This run uses the ASAP7 PDK with modified .lib files. The gates' delay, capacitance and power values were changed, so the results differ from those of the original ASAP7. The other PDK files (.lef, .gds, wire RC) are unchanged.

## src/rtl/lsu_pkg.sv

```systemverilog
`default_nettype none
// ============================================================================
// Module      : lsu_pkg
// Description : Shared definitions for the RV32I load/store controller.
//               Load/store type codes, FSM state encoding, and helpers that
//               decode the access size and check whether a type is legal.
// Revision    : 1.0  initial release
// ============================================================================
package lsu_pkg;

    // Access type codes. Stores reuse the low three codes (SB/SH/SW).
    localparam logic [2:0] c_T_B  = 3'b000;
    localparam logic [2:0] c_T_H  = 3'b001;
    localparam logic [2:0] c_T_W  = 3'b010;
    localparam logic [2:0] c_T_BU = 3'b011;
    localparam logic [2:0] c_T_HU = 3'b100;

    typedef enum logic [1:0] {
        IDLE = 2'd0,
        ACC0 = 2'd1,
        ACC1 = 2'd2,
        RESP = 2'd3
    } lsu_state_t;

    // Access size in bytes (1, 2 or 4). Illegal codes decode to 1 so that the
    // misalignment logic stays well defined; they never reach memory anyway.
    function automatic logic [2:0] lsu_size(input logic [2:0] t);
        case (t)
            c_T_H, c_T_HU: lsu_size = 3'd2;
            c_T_W:         lsu_size = 3'd4;
            default:       lsu_size = 3'd1;
        endcase
    endfunction

    function automatic logic lsu_type_ok(input logic we, input logic [2:0] t);
        lsu_type_ok = we ? (t <= c_T_W) : (t <= c_T_HU);
    endfunction

endpackage
`default_nettype wire

```

## src/rtl/lsu_align_extend.sv

```systemverilog
`default_nettype none
// ============================================================================
// Module      : lsu_align_extend
// Description : Combinational load-data aligner. Selects the 32-bit window
//               starting at byte offset `offset` of the 64-bit buffer
//               {hi, lo} and sign/zero extends it according to the load type.
// Ports       : buf_data [63:0] in  - captured words {hi, lo}
//               offset   [1:0]  in  - byte offset of the access
//               ld_type  [2:0]  in  - load type code
//               rdata    [31:0] out - aligned, extended load data
// Revision    : 1.0  initial release
// ============================================================================
module lsu_align_extend
    import lsu_pkg::*;
(
    input  logic [63:0] buf_data,
    input  logic [1:0]  offset,
    input  logic [2:0]  ld_type,
    output logic [31:0] rdata
);

    logic [31:0] w_word;

    // Equivalent to ({hi,lo} >> 8*offset)[31:0].
    assign w_word = buf_data[{offset, 3'b000} +: 32];

    always_comb begin
        rdata = w_word;
        case (ld_type)
            c_T_B:   rdata = {{24{w_word[7]}},  w_word[7:0]};
            c_T_H:   rdata = {{16{w_word[15]}}, w_word[15:0]};
            c_T_BU:  rdata = {24'b0, w_word[7:0]};
            c_T_HU:  rdata = {16'b0, w_word[15:0]};
            default: rdata = w_word;
        endcase
    end

endmodule
`default_nettype wire

```

## src/rtl/lsu_ctrl_rv32i.sv

```systemverilog
`default_nettype none
// ============================================================================
// Module      : lsu_ctrl_rv32i
// Description : Load/store sequencer between the core memory stage and a
//               multi-cycle word-addressed data memory (req/ack handshake).
//               One request at a time; misaligned accesses are split into two
//               word transactions; a per-transaction timeout guards against a
//               hung memory.
// Ports       : clk, rst_n                      - clock, async active-low reset
//               req_valid/req_ready/req_we/req_type/req_addr/req_wdata
//                                               - core request
//               rsp_valid/rsp_rdata/rsp_err     - one-cycle registered response
//               mem_req/mem_we/mem_addr/mem_be/mem_wdata/mem_ack/mem_rdata
//                                               - data memory port
// Revision    : 1.0  initial release
// ============================================================================
module lsu_ctrl_rv32i
    import lsu_pkg::*;
#(
    parameter int TIMEOUT  = 16,
    parameter int SPLIT_EN = 1
) (
    input  logic        clk,
    input  logic        rst_n,
    input  logic        req_valid,
    output logic        req_ready,
    input  logic        req_we,
    input  logic [2:0]  req_type,
    input  logic [31:0] req_addr,
    input  logic [31:0] req_wdata,
    output logic        rsp_valid,
    output logic [31:0] rsp_rdata,
    output logic        rsp_err,
    output logic        mem_req,
    output logic        mem_we,
    output logic [31:0] mem_addr,
    output logic [3:0]  mem_be,
    output logic [31:0] mem_wdata,
    input  logic        mem_ack,
    input  logic [31:0] mem_rdata
);

    localparam int              c_CW   = (TIMEOUT < 2) ? 1 : $clog2(TIMEOUT);
    localparam logic [c_CW-1:0] c_TMAX = c_CW'(TIMEOUT - 1);

    lsu_state_t r_state, w_state_nxt;

    logic            r_we;
    logic [2:0]      r_type;
    logic [31:0]     r_addr;
    logic [31:0]     r_wdata;
    logic            r_split;
    logic            r_err;
    logic [31:0]     r_lo, r_hi;
    logic [c_CW-1:0] r_cnt;
    logic            r_rsp_valid;
    logic            r_rsp_err;
    logic [31:0]     r_rsp_rdata;

    logic            w_accept;
    logic [2:0]      w_req_size;
    logic            w_req_mis;
    logic            w_req_bad;
    logic            w_timeout;
    logic [2:0]      w_size;
    logic [7:0]      w_mask8;
    logic [7:0]      w_be8;
    logic [63:0]     w_wd64;
    logic [31:0]     w_word_addr;
    logic [31:0]     w_ext;

    // Request decode, evaluated on the incoming request while in IDLE.
    assign w_accept   = req_valid && (r_state == IDLE);
    assign w_req_size = lsu_size(req_type);
    assign w_req_mis  = ({2'b00, req_addr[1:0]} + {1'b0, w_req_size}) > 4'd4;
    assign w_req_bad  = !lsu_type_ok(req_we, req_type) || (w_req_mis && (SPLIT_EN == 0));

    // The counter restarts on every state change, so it counts cycles spent in
    // the current access. An ack on the last allowed cycle still wins.
    assign w_timeout  = (TIMEOUT != 0) && (r_cnt == c_TMAX) && !mem_ack;

    // Lanes and enables over a 64-bit span: low word for ACC0, high for ACC1.
    assign w_size      = lsu_size(r_type);
    assign w_mask8     = (w_size == 3'd4) ? 8'h0F : (w_size == 3'd2) ? 8'h03 : 8'h01;
    assign w_be8       = w_mask8 << r_addr[1:0];
    assign w_wd64      = {32'b0, r_wdata} << {r_addr[1:0], 3'b000};
    assign w_word_addr = {r_addr[31:2], 2'b00};

    lsu_align_extend u_align (
        .buf_data (({r_hi, r_lo})),
        .offset   (r_addr[1:0]),
        .ld_type  (r_type),
        .rdata    (w_ext)
    );

    always_ff @(posedge clk or negedge rst_n) begin
        if (!rst_n) r_state <= IDLE;
        else        r_state <= w_state_nxt;
    end

    always_comb begin
        w_state_nxt = r_state;
        req_ready   = 1'b0;
        mem_req     = 1'b0;
        mem_we      = 1'b0;
        mem_addr    = 32'b0;
        mem_be      = 4'b0;
        mem_wdata   = 32'b0;
        case (r_state)
            IDLE: begin
                req_ready = 1'b1;
                if (req_valid) w_state_nxt = w_req_bad ? RESP : ACC0;
            end
            ACC0: begin
                mem_req   = 1'b1;
                mem_we    = r_we;
                mem_addr  = w_word_addr;
                mem_be    = w_be8[3:0];
                mem_wdata = r_we ? w_wd64[31:0] : 32'b0;
                if (mem_ack)        w_state_nxt = r_split ? ACC1 : RESP;
                else if (w_timeout) w_state_nxt = RESP;
            end
            ACC1: begin
                mem_req   = 1'b1;
                mem_we    = r_we;
                mem_addr  = w_word_addr + 32'd4;
                mem_be    = w_be8[7:4];
                mem_wdata = r_we ? w_wd64[63:32] : 32'b0;
                if (mem_ack || w_timeout) w_state_nxt = RESP;
            end
            RESP: w_state_nxt = IDLE;
            default: w_state_nxt = IDLE;
        endcase
    end

    always_ff @(posedge clk or negedge rst_n) begin
        if (!rst_n) begin
            r_we        <= 1'b0;
            r_type      <= 3'b0;
            r_addr      <= 32'b0;
            r_wdata     <= 32'b0;
            r_split     <= 1'b0;
            r_err       <= 1'b0;
            r_lo        <= 32'b0;
            r_hi        <= 32'b0;
            r_cnt       <= '0;
            r_rsp_valid <= 1'b0;
            r_rsp_err   <= 1'b0;
            r_rsp_rdata <= 32'b0;
        end else begin
            if (w_accept) begin
                r_we    <= req_we;
                r_type  <= req_type;
                r_addr  <= req_addr;
                r_wdata <= req_wdata;
                r_split <= w_req_mis;
                r_err   <= w_req_bad;
                r_lo    <= 32'b0;
                r_hi    <= 32'b0;
            end
            if (r_state == ACC0 && mem_ack) r_lo <= mem_rdata;
            if (r_state == ACC1 && mem_ack) r_hi <= mem_rdata;
            if ((r_state == ACC0 || r_state == ACC1) && w_timeout) r_err <= 1'b1;

            r_cnt <= (w_state_nxt != r_state) ? '0 : r_cnt + c_CW'(1);

            // Response is registered out of RESP: one-cycle pulse, no backpressure.
            r_rsp_valid <= (r_state == RESP);
            r_rsp_err   <= (r_state == RESP) && r_err;
            r_rsp_rdata <= (r_state == RESP && !r_err && !r_we) ? w_ext : 32'b0;
        end
    end

    assign rsp_valid = r_rsp_valid;
    assign rsp_err   = r_rsp_err;
    assign rsp_rdata = r_rsp_rdata;

endmodule
`default_nettype wire

```

## config.mk

```make
export PLATFORM = asap7
export DESIGN_NAME = lsu_ctrl_rv32i
export DESIGN_NICKNAME = d
export VERILOG_FILES = /design/src/rtl/lsu_pkg.sv /design/src/rtl/lsu_align_extend.sv /design/src/rtl/lsu_ctrl_rv32i.sv
export SDC_FILE = /design/constraint.sdc
export NUM_CORES = 1
export LEC_CHECK = 0
export ABC_AREA = 1
export BUFFER_PORTS_ARGS = -buffer_cell BUFx2_ASAP7_75t_R
export CORE_ASPECT_RATIO = 1.4
export CORE_MARGIN = 1.2
export CORE_UTILIZATION = 62
export CORNER = TC
export CTS_CLUSTER_DIAMETER = 30
export DETAILED_ROUTE_END_ITERATION = 10
export PLACE_DENSITY = 0.87
export SETUP_SLACK_MARGIN = 15.0
export SKIP_LAST_GASP = 1
export SYNTH_ARGS = -nofsm -noshare
export SYNTH_HDL_FRONTEND = slang
export SYNTH_HIERARCHICAL = 1
export SYNTH_MINIMUM_KEEP_SIZE = 0
export SYNTH_SLANG_ARGS = --single-unit
export TC_NLDM_LIB_FILES = /design/modified/asap7sc7p5t_AO_RVT_TT_nldm_211120.lib /design/modified/asap7sc7p5t_INVBUF_RVT_TT_nldm_220122.lib /design/modified/asap7sc7p5t_OA_RVT_TT_nldm_211120.lib /design/modified/asap7sc7p5t_SIMPLE_RVT_TT_nldm_211120.lib /design/modified/asap7sc7p5t_SEQ_RVT_TT_nldm_220123.lib
```

## constraint.sdc

```tcl
# times in ps, capacitances in fF
create_clock -name clk -period 590 [get_ports clk]
set_clock_uncertainty 15 [all_clocks]
set_input_delay 88.5 -clock clk [delete_from_list [all_inputs] [get_ports clk]]
set_output_delay 88.5 -clock clk [all_outputs]
set_load 1 [all_outputs]
```

## asap7_excerpts/config.mk

```make
# Some lines of asap7/config.mk
# A value set with ?= is a default, which the design's own settings replace.
export DONT_USE_CELLS          = *x1p*_ASAP7* *xp*_ASAP7*
export DONT_USE_CELLS          += SDF* ICG*
export MIN_ROUTING_LAYER       ?= M2
export MIN_CLK_ROUTING_LAYER   ?= M4
export MAX_ROUTING_LAYER       ?= M7
```

## asap7_excerpts/tech.lef

```lef
# Some lines of asap7/lef/asap7_tech_1x_201209.lef
LAYER M2
  TYPE ROUTING ;
  DIRECTION HORIZONTAL ;
  WIDTH 0.018 ;
  PITCH 0.045 0.036 ;
END M2
LAYER M3
  TYPE ROUTING ;
  DIRECTION VERTICAL ;
  PITCH 0.036 ;
  WIDTH 0.018 ;
END M3
LAYER M4
  TYPE ROUTING ;
  DIRECTION HORIZONTAL ;
  PITCH 0.048 ;
  WIDTH 0.024 ;
END M4
LAYER M5
  TYPE ROUTING ;
  DIRECTION VERTICAL ;
  PITCH 0.048 ;
  WIDTH 0.024 ;
END M5
LAYER M6
  TYPE ROUTING ;
  DIRECTION HORIZONTAL ;
  PITCH 0.064 ;
  WIDTH 0.032 ;
END M6
LAYER M7
  TYPE ROUTING ;
  DIRECTION VERTICAL ;
  PITCH 0.064 ;
  WIDTH 0.032 ;
  TYPE ROUTING ;
  DIRECTION VERTICAL ;
END M7
# Some lines of asap7/lef/asap7sc7p5t_28_R_1x_220121a.lef
SITE asap7sc7p5t
  CLASS CORE ;
  SIZE 0.054 BY 0.270 ;
END asap7sc7p5t
```

## asap7_excerpts/setRC.tcl

```tcl
# Some lines of asap7/setRC.tcl
# kohm/um and fF/um, for estimates until the routed wires are extracted.
set_layer_rc -layer M2 -resistance 4.62311E-02 -capacitance 1.84542E-01
set_layer_rc -layer M3 -resistance 3.63251E-02 -capacitance 1.53955E-01
set_layer_rc -layer M4 -resistance 2.03083E-02 -capacitance 1.89434E-01
set_layer_rc -layer M5 -resistance 1.93005E-02 -capacitance 1.71593E-01
set_layer_rc -layer M6 -resistance 1.18619E-02 -capacitance 1.76146E-01
set_layer_rc -layer M7 -resistance 1.25311E-02 -capacitance 1.47030E-01
set_wire_rc -signal -resistance 3.23151E-02 -capacitance 1.73323E-01
set_wire_rc -clock -resistance 5.13971E-02 -capacitance 1.44549E-01
```

## asap7_excerpts/modified/cells.lib

```liberty
/* Modified .lib (not the original ASAP7 values) */
/* Excerpt of the modified library that the flow read. Cells: for some kinds of gate, the type with
   the most total area after synthesis of run 1. Some cells of the worst setup path after layout of
   run 1 are included. Delay tables are given for some arcs of that path, cut to the rows and
   columns near its slews and loads. Where several tables fit an arc's edges, the slowest sets its
   delay; tables that set no delay on this path are left out. Further tables are examples, with
   their first few index points only. All files have the units and conditions of the first. Other
   cells, attributes and tables are omitted. */
/* /design/modified/asap7sc7p5t_AO_RVT_TT_nldm_211120.lib (modified) */
library (asap7sc7p5t_AO_RVT_TT_nldm_211120) {
  delay_model : table_lookup;
  capacitive_load_unit (1,ff);
  leakage_power_unit : "1pW";
  time_unit : "1ps";
  voltage_unit : "1V";
  nom_voltage : 0.7;
  lu_table_template (delay_template_7x7_x1) {
    variable_1 : input_net_transition;
    variable_2 : total_output_net_capacitance;
  }
  cell (AO21x1_ASAP7_75t_R) {
    area : 0.08748;
    leakage_power () {
      value : 283.919;
    }
    pin (Y) {
      direction : output;
      function : "(A1 * A2) + (B)";
      timing () {
        related_pin : "B";
        timing_sense : positive_unate;
        timing_type : combinational;
        when : "(!A1 * A2)";
        cell_rise (delay_template_7x7_x1) {
          index_1 ("40, 80, 160, 320");
          index_2 ("0.72, 1.44, 2.88");
          values ( \
            "21.7244, 24.7477, 30.438", \
            "27.1302, 30.2287, 35.8819", \
            "34.1318, 37.4232, 43.1769", \
            "42.7173, 46.4164, 52.4491" \
          );
        }
      }
    }
    pin (A1) {
      direction : input;
      capacitance : 0.756194;
    }
    pin (A2) {
      direction : input;
      capacitance : 0.775227;
    }
    pin (B) {
      direction : input;
      capacitance : 0.776202;
    }
  }
}
/* /design/modified/asap7sc7p5t_INVBUF_RVT_TT_nldm_220122.lib (modified) */
library (asap7sc7p5t_INVBUF_RVT_TT_nldm_211120) {
  lu_table_template (delay_template_7x7_x1) {
    variable_1 : input_net_transition;
    variable_2 : total_output_net_capacitance;
  }
  power_lut_template (power_template_7x7_x1) {
    variable_1 : input_transition_time;
    variable_2 : total_output_net_capacitance;
  }
  cell (BUFx2_ASAP7_75t_R) {
    area : 0.0729;
    leakage_power () {
      value : 231.924;
    }
    pin (Y) {
      direction : output;
      function : "A";
      timing () {
        related_pin : "A";
        timing_sense : positive_unate;
        timing_type : combinational;
        cell_fall (delay_template_7x7_x1) {
          index_1 ("5, 10");
          index_2 ("1.44, 2.88");
          values ( \
            "14.5905, 16.999", \
            "15.9219, 18.3475" \
          );
        }
      }
    }
    pin (A) {
      direction : input;
      capacitance : 0.667849;
    }
  }
  cell (INVx1_ASAP7_75t_R) {
    area : 0.04374;
    leakage_power () {
      value : 65.9949;
    }
    pin (Y) {
      direction : output;
      function : "!A";
      internal_power () {
        related_pin : "A";
        rise_power (power_template_7x7_x1) {
          index_1 ("5, 10");
          index_2 ("0.72, 1.44, 2.88");
          values ( \
            "0.144675, 0.148461, 0.151018", \
            "0.138322, 0.141893, 0.142987" \
          );
        }
      }
    }
    pin (A) {
      direction : input;
      capacitance : 0.818305;
    }
  }
  cell (INVx4_ASAP7_75t_R) {
    area : 0.08748;
    pin (Y) {
      direction : output;
      function : "!A";
      timing () {
        related_pin : "A";
        timing_sense : negative_unate;
        timing_type : combinational;
        cell_fall (delay_template_7x7_x1) {
          index_1 ("40, 80, 160");
          index_2 ("5.76, 11.52");
          values ( \
            "10.0949, 14.147", \
            "13.3668, 18.9918", \
            "17.549, 25.2917" \
          );
        }
      }
    }
    pin (A) {
      direction : input;
      capacitance : 3.08411;
    }
  }
}
/* /design/modified/asap7sc7p5t_OA_RVT_TT_nldm_211120.lib (modified) */
library (asap7sc7p5t_OA_RVT_TT_nldm_211120) {
  lu_table_template (delay_template_7x7_x1) {
    variable_1 : input_net_transition;
    variable_2 : total_output_net_capacitance;
  }
  cell (OAI21x1_ASAP7_75t_R) {
    area : 0.11664;
    leakage_power () {
      value : 303.984;
    }
    pin (Y) {
      direction : output;
      function : "(!A1 * !A2) + (!B)";
      timing () {
        related_pin : "A1";
        timing_sense : negative_unate;
        timing_type : combinational;
        cell_rise (delay_template_7x7_x1) {
          index_1 ("5, 10, 20");
          index_2 ("0.72, 1.44, 2.88");
          values ( \
            "5.57906, 7.11796, 10.1721", \
            "6.39824, 7.95258, 11.026", \
            "8.09741, 9.73242, 12.8165" \
          );
        }
      }
    }
    pin (A1) {
      direction : input;
      capacitance : 1.20139;
    }
    pin (A2) {
      direction : input;
      capacitance : 1.0287;
    }
    pin (B) {
      direction : input;
      capacitance : 1.35075;
    }
  }
}
/* /design/modified/asap7sc7p5t_SIMPLE_RVT_TT_nldm_211120.lib (modified) */
library (asap7sc7p5t_SIMPLE_RVT_TT_nldm_211120) {
  lu_table_template (delay_template_7x7_x1) {
    variable_1 : input_net_transition;
    variable_2 : total_output_net_capacitance;
  }
  power_lut_template (power_template_7x7_x1) {
    variable_1 : input_transition_time;
    variable_2 : total_output_net_capacitance;
  }
  cell (AND4x1_ASAP7_75t_R) {
    area : 0.10206;
    leakage_power () {
      value : 170.436;
    }
    pin (Y) {
      direction : output;
      function : "(A * B * C * D)";
      timing () {
        related_pin : "A";
        timing_sense : positive_unate;
        timing_type : combinational;
        cell_rise (delay_template_7x7_x1) {
          index_1 ("5, 10, 20");
          index_2 ("0.72, 1.44, 2.88");
          values ( \
            "24.3029, 28.1095, 34.5511", \
            "25.3445, 29.1837, 35.5778", \
            "27.7559, 31.5585, 37.9782" \
          );
        }
      }
    }
    pin (A) {
      direction : input;
      capacitance : 0.677867;
    }
    pin (B) {
      direction : input;
      capacitance : 0.629874;
    }
    pin (C) {
      direction : input;
      capacitance : 0.626207;
    }
    pin (D) {
      direction : input;
      capacitance : 0.647268;
    }
  }
  cell (NAND2x1_ASAP7_75t_R) {
    area : 0.08748;
    leakage_power () {
      value : 215.316;
    }
    pin (Y) {
      direction : output;
      function : "(!A) + (!B)";
      timing () {
        related_pin : "B";
        timing_sense : negative_unate;
        timing_type : combinational;
        cell_rise (delay_template_7x7_x1) {
          index_1 ("20, 40");
          index_2 ("11.52, 23.04");
          values ( \
            "38.2482, 68.6542", \
            "43.2832, 73.8822" \
          );
        }
      }
    }
    pin (A) {
      direction : input;
      capacitance : 1.25753;
    }
    pin (B) {
      direction : input;
      capacitance : 1.25772;
    }
  }
  cell (NOR2x1_ASAP7_75t_R) {
    area : 0.08748;
    leakage_power () {
      value : 111.605;
    }
    pin (Y) {
      direction : output;
      function : "(!A * !B)";
      timing () {
        related_pin : "B";
        timing_sense : negative_unate;
        timing_type : combinational;
        cell_fall (delay_template_7x7_x1) {
          index_1 ("10, 20");
          index_2 ("0.72, 1.44");
          values ( \
            "4.62105, 5.88627", \
            "5.95787, 7.56539" \
          );
        }
      }
      internal_power () {
        related_pin : "B";
        rise_power (power_template_7x7_x1) {
          index_1 ("5, 10, 20");
          index_2 ("0.72, 1.44");
          values ( \
            "0.205273, 0.209296", \
            "0.198765, 0.204955", \
            "0.194297, 0.197595" \
          );
        }
      }
    }
    pin (A) {
      direction : input;
      capacitance : 1.05143;
    }
    pin (B) {
      direction : input;
      capacitance : 1.06804;
    }
  }
  cell (OR2x2_ASAP7_75t_R) {
    area : 0.08748;
    leakage_power () {
      value : 330.409;
    }
    pin (Y) {
      direction : output;
      function : "(A) + (B)";
      timing () {
        related_pin : "A";
        timing_sense : positive_unate;
        timing_type : combinational;
        cell_rise (delay_template_7x7_x1) {
          index_1 ("5, 10");
          index_2 ("1.44, 2.88");
          values ( \
            "16.4473, 19.4463", \
            "18.0155, 21.0287" \
          );
        }
      }
    }
    pin (A) {
      direction : input;
      capacitance : 0.628329;
    }
    pin (B) {
      direction : input;
      capacitance : 0.645747;
    }
  }
  cell (TIEHIx1_ASAP7_75t_R) {
    area : 0.04374;
    leakage_power () {
      value : 2.34114;
    }
    pin (H) {
      direction : output;
      function : "1";
    }
  }
  cell (XNOR2x2_ASAP7_75t_R) {
    area : 0.16038;
    leakage_power () {
      value : 622.092;
    }
    pin (Y) {
      direction : output;
      function : "(A * B) + (!A * !B)";
      timing () {
        related_pin : "A";
        timing_sense : positive_unate;
        timing_type : combinational;
        when : "B";
        cell_rise (delay_template_7x7_x1) {
          index_1 ("5, 10");
          index_2 ("1.44, 2.88, 5.76");
          values ( \
            "12.9596, 15.1467, 18.9027", \
            "13.6429, 15.8297, 19.5864" \
          );
        }
      }
    }
    pin (A) {
      direction : input;
      capacitance : 1.36172;
    }
    pin (B) {
      direction : input;
      capacitance : 1.31649;
    }
  }
}
/* /design/modified/asap7sc7p5t_SEQ_RVT_TT_nldm_220123.lib (modified) */
library (asap7sc7p5t_SEQ_RVT_TT_nldm_220123) {
  lu_table_template (delay_template_7x7) {
    variable_1 : input_net_transition;
    variable_2 : total_output_net_capacitance;
  }
  power_lut_template (passive_power_template_7x1) {
    variable_1 : input_transition_time;
  }
  cell (DFFASRHQNx1_ASAP7_75t_R) {
    area : 0.37908;
    leakage_power () {
      value : 709.845;
    }
    pin (QN) {
      direction : output;
      function : "IQN";
      timing () {
        related_pin : "CLK";
        timing_sense : non_unate;
        timing_type : rising_edge;
        cell_rise (delay_template_7x7) {
          index_1 ("10, 20, 40");
          index_2 ("11.52, 23.04, 46.08");
          values ( \
            "99.8611, 143.564, 230.043", \
            "103.071, 146.626, 233.395", \
            "108.347, 152.051, 238.533" \
          );
        }
      }
    }
    pin (CLK) {
      direction : input;
      capacitance : 0.629543;
      internal_power () {
        when : "(!D * !RESETN * !SETN * !QN)";
        rise_power (passive_power_template_7x1) {
          index_1 ("5, 10");
          values ( \
            "0.237642, 0.235056" \
          );
        }
      }
    }
    pin (D) {
      direction : input;
      capacitance : 0.763883;
    }
    pin (RESETN) {
      direction : input;
      capacitance : 1.00611;
    }
    pin (SETN) {
      direction : input;
      capacitance : 1.46805;
    }
    ff (IQN,IQNN) {
      clear : "!SETN";
      clocked_on : "CLK";
      next_state : "!D";
      preset : "!RESETN";
    }
  }
}
```

The following results are with the modified .lib, not the original.
# After elaboration in Yosys (flattened, before gate mapping)
# Cells that the tools add are included.
[op_classes]
addsub = 3
muxes = 28
eq_ne = 14
n_lt_le_gt_ge = 3
n_reduce_logical = 22
n_shift = 3
[op_table]
columns = ["operator", "n"]
rows = [
  ["$mux W32", 6],
  ["$pmux W32 S2", 2],
  ["$pmux W32 S4", 1],
  ["$shiftx A64 B6 Y32", 1],
  ["$shl A32 B5 Y64", 1],
  ["$add A32 B3 Y32 const B", 1],
  ["$eq A3 B2 Y1 const B", 4],
  ["$mux W2", 6],
  ["$pmux W3 S2", 2],
  ["$eq A3 B3 Y1 const B", 3],
  ["$logic_and A1 B1 Y1", 8],
  ["$mux W4", 2],
  ["$pmux W2 S4", 1],
  ["$pmux W4 S2", 1],
  ["$shl A4 B2 Y8", 1],
  ["$mux W1", 7],
  ["$eq A3 B1 Y1 const B", 2],
  ["$reduce_bool A2 Y1", 3],
  ["$reduce_or A2 Y1", 3],
  ["$add A2 B3 Y4", 1],
  ["$add A4 B1 Y4 const B", 1],
  ["$eq A2 B2 Y1 const B", 2],
  ["$eq A4 B4 Y1 const B", 1],
  ["$gt A4 B3 Y1 const B", 1],
  ["8 further kinds", 12],
]
[word_totals]
reg_bits = 174
inputBits = 104
word_cells = 86

# Depth between registers and ports, before layout
# Gate-level depths: netlist of run 1.
[depth]
ltp_word = 8
mapped_depth = 11
depth_no_buf = 10

# By module
# The synthesis of run 1 kept the hierarchy.
[by_module_without_submodules]
columns = ["module", "n_inst", "cells_each", "seq_area_each_um2", "area_each_um2"]
rows = [
  ["lsu_ctrl_rv32i", 1, 1032, 65.960, 143.044],
  ["lsu_align_extend", 1, 260, 0.000, 29.495],
]

# Least setup slack after synthesis of run 1
# No wires, ideal clock.
[synth_path]
path_kind = "reg2reg"
from = "reg r_addr[1]"
to = "reg r_rsp_rdata[23] (netlist: rsp_rdata[23])"
path_slack_ps = 282.6
n_path_buf = 4
stages_incl_launch_ff = 11
arrival_ps = 270.6
t_required_ps = 553.3
setup_time_ps = 21.7
period_less_slack_ps = 307.4
path_cell_list = "DFFASRHQNx1 > INVx1 > BUFx2 > BUFx3 > INVx2 > NOR3x2 > OAI21x1 > BUFx12f > BUFx12f > NAND3x2 > AND4x1"
[synth_via]
elab_chain_cells = 3
[synth_lines]
columns = ["element", "line", "source"]
rows = [
  ["start: declaration", "lsu_ctrl_rv32i.sv:50", "logic [31:0] r_addr;"],
  ["start signal: assignment", "lsu_ctrl_rv32i.sv:154", "r_addr <= req_addr;"],
  ["$shiftx A64 B6 Y32", "lsu_align_extend.sv:25", "assign w_word = buf_data[{offset, 3'b000} +: 32];"],
  ["$pmux W32 S4", "lsu_align_extend.sv:29", "case (ld_type)"],
  ["net w_ext[23]", "lsu_ctrl_rv32i.sv:70", "logic [31:0] w_ext;"],
  ["$mux W32", "lsu_ctrl_rv32i.sv:170", "r_rsp_rdata <= (r_state == RESP && !r_err && !r_we) ? w_ext : 32'b0;"],
  ["end signal: assignment", "lsu_ctrl_rv32i.sv:170", ""],
  ["end: declaration", "lsu_ctrl_rv32i.sv:58", "logic [31:0] r_rsp_rdata;"],
]
# The timed path passes the listed nets, and every way through them passes these cells.
# A chain may end at the register's enable or synchronous reset.

# Worst setup path after layout of run 1
[layout_path]
from = "reg r_state[1]"
to = "out mem_addr[5]"
[layout_via]
elab_chain_cells = 2
word_cells_on_any_way = 3
classes_between = "2 x eq/ne; 1 x mux"
[layout_lines]
columns = ["element", "line", "source"]
rows = [
  ["start: declaration", "lsu_ctrl_rv32i.sv:46", "lsu_state_t r_state, w_state_nxt;"],
  ["start signal: assignment", "lsu_ctrl_rv32i.sv:98", "else r_state <= w_state_nxt;"],
  ["$eq A2 B2 Y1 / $eq A2 B1 Y1 (equally long branches)", "lsu_ctrl_rv32i.sv:109", "case (r_state)"],
  ["$pmux W32 S2 (*)", "lsu_ctrl_rv32i.sv:109", ""],
  ["end: declaration", "lsu_ctrl_rv32i.sv:36", "output logic [31:0] mem_addr,"],
]
# Every way passes the cells marked *; elsewhere a longest branch is shown, timed or not.

# The excerpt's cells in the synthesized netlist of run 1
[synth_cells_by_type]
columns = ["cell", "n", "area_um2"]
rows = [
  ["DFFASRHQNx1", 174, 65.960],
  ["NOR2x1", 281, 24.582],
  ["INVx1", 210, 9.185],
  ["OAI21x1", 74, 8.631],
  ["NAND2x1", 75, 6.561],
  ["AO21x1", 74, 6.474],
  ["AND4x1", 32, 3.266],
  ["BUFx2", 42, 3.062],
  ["XNOR2x2", 3, 0.481],
  ["OR2x2", 3, 0.262],
  ["INVx4", 2, 0.175],
  ["TIEHIx1", 1, 0.044],
  ["types not in the excerpt (25)", 321, 43.857],
  ["total", 1292, 172.540],
]

# Slew, load and delay along the final worst setup path of run 1
# Extracted parasitics: loads include the wires, and delays are computed at the effective capacitance, not at the whole load.
[layout_launch]
path_kind = "reg2out"
launch_clock_arrival_ps = 71.3
[layout_path_arcs]
columns = ["cell", "pins", "edge_in_out", "wire_delay_in_ps", "in_slew_ps", "output_load_fF", "arc_delay_ps"]
rows = [
  ["DFFASRHQNx1", "CLK to QN", "rise to rise", 0.0, 15.0, 14.42, 111.6],
  ["INVx4", "A to Y", "rise to fall", 0.7, 134.6, 7.53, 18.1],
  ["NAND2x1", "B to Y", "fall to rise", 0.5, 23.6, 14.74, 46.5],
  ["NAND2x1", "A to Y", "rise to fall", 1.5, 101.7, 1.70, 15.4],
  ["INVx1", "A to Y", "fall to rise", 0.1, 17.3, 15.94, 40.0],
  ["AO21x1", "B to Y", "rise to rise", 2.6, 88.1, 1.11, 29.5],
  ["NOR2x1", "B to Y", "rise to fall", 0.1, 14.7, 0.68, 5.2],
  ["BUFx2", "A to Y", "fall to fall", 0.0, 5.7, 1.23, 14.4],
]
[layout_capture]
arrival_ps = 357.7
t_required_ps = 486.5
path_slack_ps = 128.8

The following results are with the modified .lib, not the original.
==> flow_metrics.py, run 1 <==
metrics = {
    "place": {
        "pre_cts_slack_ps": 193,
        "hpwl_um": 2800,
        "globalplace.congestion": 0.575,
        "placed_area_um2": 188,
        "dp_cells": 1713,
        "place.port_buffers": 206,
    },
    "clock_network": {
        "clk_pin_slew_ps": 15,
        "clk_latency_ps": 76,
        "numCtsBuffers": 17,
        "cts.htree.levels": 4,
        "cts.sinks": 166,
        "cts-root-buf": "BUFx4",
        "cts_tree": "done",
        "clock_path_buffers": 2,
    },
    "critical_path": {
        "critPathKind": "reg -> out",
        "cp-end-kind": "output pin",
        "crit_path_frequent_cell": "NAND2x1",
        "worst-r2r-cell-count": 9,
        "crit_chain": "INVx4 > NAND2x1 > NAND2x1 > INVx1 > AO21x1 > NOR2x1 > BUFx2",
        "r2r_setup_slack_ps": 182,
        "r2r-end": "rsp_rdata[19]$_DFF_PN0_",
        "cp_max_fo": 11,
        "cpPeakStageDelay_ps": 112,
        "worstReg2RegStart": "r_addr[0]$_DFFE_PN0P_",
        "cp-start-kind": "register",
        "cpMaxStageDelayCell": "DFFASRHQNx1",
        "cp.arrival_ps": 358,
        "required_ps": 487,
    },
    "timing": {
        "hold_viol_final": 0,
        "fmax_mhz": 2170,
        "slew_headroom_pct": -29.4,
        "worst_pin_slew_ps": 414,
        "rsz0062_at_grt": "false",
        "min_period_over_period_pct": 78.2,
        "min_period_ps": 461,
        "fin_ws_ps": 129,
        "timing.hold.ws_ps": 5.36,
        "setup_viol": 0,
        "slew_violations": 59,
        "tns_ps": 0,
    },
    "pwr": {
        "leakagePower_nw": 245,
        "vdd_drop_max_mv": 4.52,
        "totalPowerFinal_mw": 2.36,
        "p_per_area_nw_per_um2": 12200,
    },
    "finish": {
        "stdcell_count": 1746,
        "drive_gt1_share_pct": 24.3,
        "postLayoutCellArea_um2": 193,
        "nFillCells": 1396,
        "area_growth_pct": 15.0,
        "postLayoutCoreUtil_pct": 73.0,
        "layout.nets": 1695,
        "antenna_cells": 0,
    },
    "routing": {
        "route.detailed.drc": 0,
        "wl_per_cell_um": 2.08,
        "num_vias": 12111,
        "wl_m3_um": 1910,
        "ant_nets": 0,
        "drt_first_pass_iters": 4,
        "wl_m2_um": 1140,
        "vias_per_cell": 6.94,
        "drt-initial-drc-count": 316,
        "wirelength_um": 3630,
        "wl_m4_um": 457,
    },
    "floorplan": {
        "die-height_um": 21.9,
        "core_area_um2": 265,
        "dieArea_um2": 357,
        "initial_core_util_pct": 63.4,
        "fp.dieW_um": 16.3,
        "num_io_pins": 209,
        "rows": 71,
    },
    "synthesis": {
        "netlist_area_um2": 168,
        "ys_warn_count": 33,
        "netlist_instances": 1268,
        "syn_avg_cell_area_um2": 0.133,
    },
    "outcome": {
        "violations": "slew limit",
        "status": "finished with violations",
    },
    "global_routing": {
        "grt_overflow": 0,
        "grt_max_degree": 89,
        "grt_pass1_vias": 10673,
        "grt_pass1_wl_um": 5580,
        "gr-usage-all-layers_pct": 12.2,
    },
    "min_path": {
        "hold_class": "in -> async",
    },
    "job": {
        "drv_cap": 0,
    },
}
==> critical path: cells and delay by family, from the launching register on <==
kind,cells,cell delay (ps)
flops,1,112
buf+inv,3,72
simple gates,3,67
compound gates,1,29
==> what timing repair did <==
action,CTS,global route
resized for setup,0,0
endpoints found under the setup margin,0,0
setup buffers,0,0
hold endpoints to repair,0,1
hold buffers,0,1
==> state kept, by name, indices dropped and copies added (netlist names) <==
name / cells
r_split: 1
rsp_rdata: 32
r_state: 2
r_hi: 24
rsp_err: 1
r_err: 1
r_type: 3
r_we: 1
r_addr: 32
r_wdata: 32
r_cnt: 4
r_lo: 32
rsp_valid: 1
==> power by group <==
group	internal (mW)	switching [mW]
Clock	0.171	0.174
Sequential	0.425	0.150
Combinational	0.536	0.904
Total	1.13	1.23
==> final cells by class <==
cell class	count	area (µm²)	area share, %
Tap cell	142	4.14	2.14
Timing Repair Buffer	220	16.7	8.66
Multi-Input combinational cell	811	87.8	45.4
Clock buffer	19	3.56	1.84
Tie cell	168	7.35	3.80
Clock inverter	13	1.60	0.830
Sequential cell	166	62.9	32.5
Inverter	207	9.23	4.77
==> routing by layer <==
| layer | track usage [%] | part of all wire [%] | up-vias |
|---|---|---|---|
| M1 | - | - | 4557 |
| M2 | 26.2 | 31 | 6594 |
| M3 | 26.1 | 53 | 840 |
| M4 | 3.70 | 13 | 120 |
| M5 | 3.28 | 3.6 | 0 |
| M6 | 0 | 0 | 0 |
| M7 | 0 | 0 | - |
==> cell usage in the layout, fill, tap and decap left out, types with 7 or more instances in the layout <==
master       count
NAND3x2         12
DFFASRHQNx1    166
NOR3x1          52
AO22x1          26
AOI21x1         16
INVx1          200
TIEHIx1        166
OA21x2          32
BUFx2          207
BUFx3            9
BUFx10          17
NAND3x1          9
OAI22x1         29
NAND2x1         75
AO22x2          30
INVx2            7
NOR2x1         281
OA211x2         15
OAI21x1         74
AND4x1          32
AO21x1          74
AND3x1          10
AO21x2          18
==> worst max-delay path by stage <==
stage	cells after the start	slack [ps]	end	from
floorplan	10	283	rsp_rdata[23]$_DFF_PN0_	r_addr[1]$_DFFE_PN0P_
global placement	7	193	rsp_rdata[24]$_DFF_PN0_	r_addr[0]$_DFFE_PN0P_
detailed placement	9	193	rsp_rdata[28]$_DFF_PN0_	r_addr[0]$_DFFE_PN0P_
CTS	7	128	mem_addr[5]	r_state[1]$_DFF_PN0_
global route	7	119	mem_addr[5]	r_state[1]$_DFF_PN0_
finish	7	129	mem_addr[5]	r_state[1]$_DFF_PN0_
Note: power is estimated with default switching activity, not from simulation.
==> inputs of run 2 (changes only) <==
- CORE_UTILIZATION: 62 -> 59
- PLACE_DENSITY: 0.87 -> 0.84
- clock period: 590 -> 477 ps (I/O delays scaled with it)
The following results are with the modified .lib, not the original.
==> run 2 against run 1 <==
  * The run still ends with slew limit unresolved
  * Utilization decreased by 1.5 points
  * Combinational power grew 25%
  * Clock power increased by 24%
  * Total power increased by 24%
  * Hold slack got worse by 2.6 ps
  * Clock-buffer cell count rose by 1
  * Worst setup slack worse by 84 ps
  * Global-route usage down 0.37 points
  * Final cell count increased by 5.0%
  * Largest cell class unchanged
==> flow_metrics.py, run 2 (synthesized netlist as in run 1, its figures left out) <==
metrics = {
    "outcome": {
        "status": "finished with violations",
        "violations": "slew limit",
    },
    "critical_path": {
        "crit_chain": "NAND2x1 > NAND2x1 > INVx1 > AO21x1 > NOR2x1 > BUFx2",
        "crit_path_frequent_cell": "NAND2x1",
        "cpPeakStageDelay_ps": 102,
        "required_ps": 390,
        "cp_num_buf_inv": 2,
        "cpMaxStageDelayCell": "DFFASRHQNx1",
        "cp_top_family": "flip-flops",
        "cp.arrival_ps": 346,
        "critPathKind": "reg -> out",
        "cp-end-kind": "output pin",
        "cp-start-kind": "register",
        "cp_max_fo": 11,
    },
    "timing": {
        "fin_ws_ps": 44.4,
        "worst_pin_slew_ps": 372,
        "timing.hold.ws_ps": 2.77,
        "fmax_mhz": 2310,
        "tns_ps": 0,
        "min_period_over_period_pct": 90.7,
        "min_period_ps": 433,
        "rsz0062_at_grt": "false",
        "slew_headroom_pct": -16.2,
        "setup_viol": 0,
        "slew_violations": 45,
        "hold_viol_final": 0,
    },
    "routing": {
        "wirelength_um": 3670,
        "vias_per_cell": 6.68,
        "num_vias": 12243,
        "drt_first_pass_iters": 4,
        "ant_nets": 0,
        "drt-initial-drc-count": 201,
        "wl_per_cell_um": 2.00,
        "route.detailed.drc": 0,
    },
    "clock_network": {
        "clk_latency_ps": 75,
        "clock_path_buffers": 2,
        "cts.htree.levels": 4,
        "cts_resized": 0,
        "clk_pin_slew_ps": 15,
        "cts.sinks": 166,
        "post_cts.repair.setup_buffers": 0,
        "cts_hold_buf": 51,
        "numCtsBuffers": 17,
        "cts-root-buf": "BUFx4",
        "cts_tree": "done",
    },
    "finish": {
        "drive_gt1_share_pct": 28.0,
        "layout.cells.most_common_list": "290 x BUFx2, 281 x NOR2x1, 200 x INVx1",
        "postLayoutCoreUtil_pct": 71.5,
        "stdcell_count": 1834,
        "final_common_cell": "BUFx2",
        "antenna_cells": 0,
        "layout.nets": 1779,
        "area_growth_pct": 19.0,
    },
    "global_routing": {
        "gr-usage-all-layers_pct": 11.8,
        "grt_pass1_wl_um": 5720,
        "top_usage_layer": "M2",
        "m4_usage_pct": 3.06,
        "grt_util_m2_pct": 25.9,
        "grt_overflow": 0,
        "use_m3_pct": 25.1,
        "grt_pass1_vias": 11029,
        "grt_max_degree": 97,
    },
    "floorplan": {
        "fp.dieW_um": 16.7,
        "rows": 73,
        "core_area_um2": 280,
        "num_io_pins": 209,
        "initial_core_util_pct": 60.1,
        "dieArea_um2": 373,
        "die-height_um": 22.4,
    },
    "place": {
        "hpwl_um": 2810,
        "place.port_buffers": 206,
        "pre_cts_slack_ps": 122,
        "globalplace.congestion": 0.556,
        "dp_cells": 1719,
    },
    "pwr": {
        "leakagePower_nw": 256,
        "vdd_drop_max_mv": 5.20,
        "p_per_area_nw_per_um2": 14600,
    },
    "min_path": {
        "hold_class": "in -> async",
    },
    "job": {
        "drv_cap": 0,
    },
}
==> run 2: changes by cell type in the layout (fill, tap and decap cells not counted), sizes merged <==
cell / previous run / this run
BUF: 239 / 324
INV: 218 / 216
CKINVDC: 2 / 3
==> run 2: layout make-up <==
class | instances | area, µm²
Clock buffer | 20 | 3.63
Clock inverter | 12 | 1.78
Fill cell | 1475 | 79.8
Inverter | 207 | 9.23
Multi-Input combinational cell | 811 | 87.8
Sequential cell | 166 | 62.9
Tap cell | 146 | 4.26
Tie cell | 168 | 7.35
Timing Repair Buffer | 304 | 23.1
==> run 2: power by group <==
| part | internal (mW) | total [mW] | leakage (nW) | switching, mW |
|---|---|---|---|---|
| Combinational | 0.674 | 1.80 | 180 | 1.12 |
| Clock | 0.213 | 0.427 | 10.8 | 0.214 |
| Sequential | 0.526 | 0.707 | 65.2 | 0.180 |
| Total | 1.41 | 2.93 | 256 | 1.52 |
==> run 2: worst min-delay path: cells and delay by family <==
kind / cells / cell delay (ps)
buf+inv: 3 / 52
==> run 2: worst paths after layout <==
path | to | depth (start not counted) | slack (ps) | from
max | mem_addr[5] | 6 | 44 | r_state[0]$_DFF_PN0_
min | r_addr[12]$_DFFE_PN0P_ | 3 | 3 | rst_n
max reg2reg | r_wdata[23]$_DFFE_PN0P_ | 6 | 95 | r_state[0]$_DFF_PN0_
min reg2reg | r_lo[6]$_DFFE_PN0P_ | 2 | 47 | r_lo[6]$_DFFE_PN0P_
max in group asynchronous | r_state[0]$_DFF_PN0_ | 4 | 213 | rst_n
min in group clk | r_wdata[5]$_DFFE_PN0P_ | 2 | 5 | req_wdata[5]
==> run 2: metrics by stage <==
stage / power, mW / area [µm²]
6_report: 2.93 / 200
3_3_place_gp: 2.46 / 188
3_5_place_dp: 2.49 / 189
4_1_cts: 2.93 / 198
2_1_floorplan: 2.31 / 175
5_1_grt: 3.04 / 200
==> run 2: layer usage <==
| metal | share of wire [%] | vias to the layer above | wire length, µm |
|---|---|---|---|
| M5 | 3.2 | 0 | 116 |
| M4 | 10 | 115 | 383 |
| M2 | 34 | 6618 | 1240 |
| M6 | 0 | 0 | 0 |
| M3 | 53 | 785 | 1930 |
| M7 | 0 | - | 0 |
| M1 | - | 4725 | - |
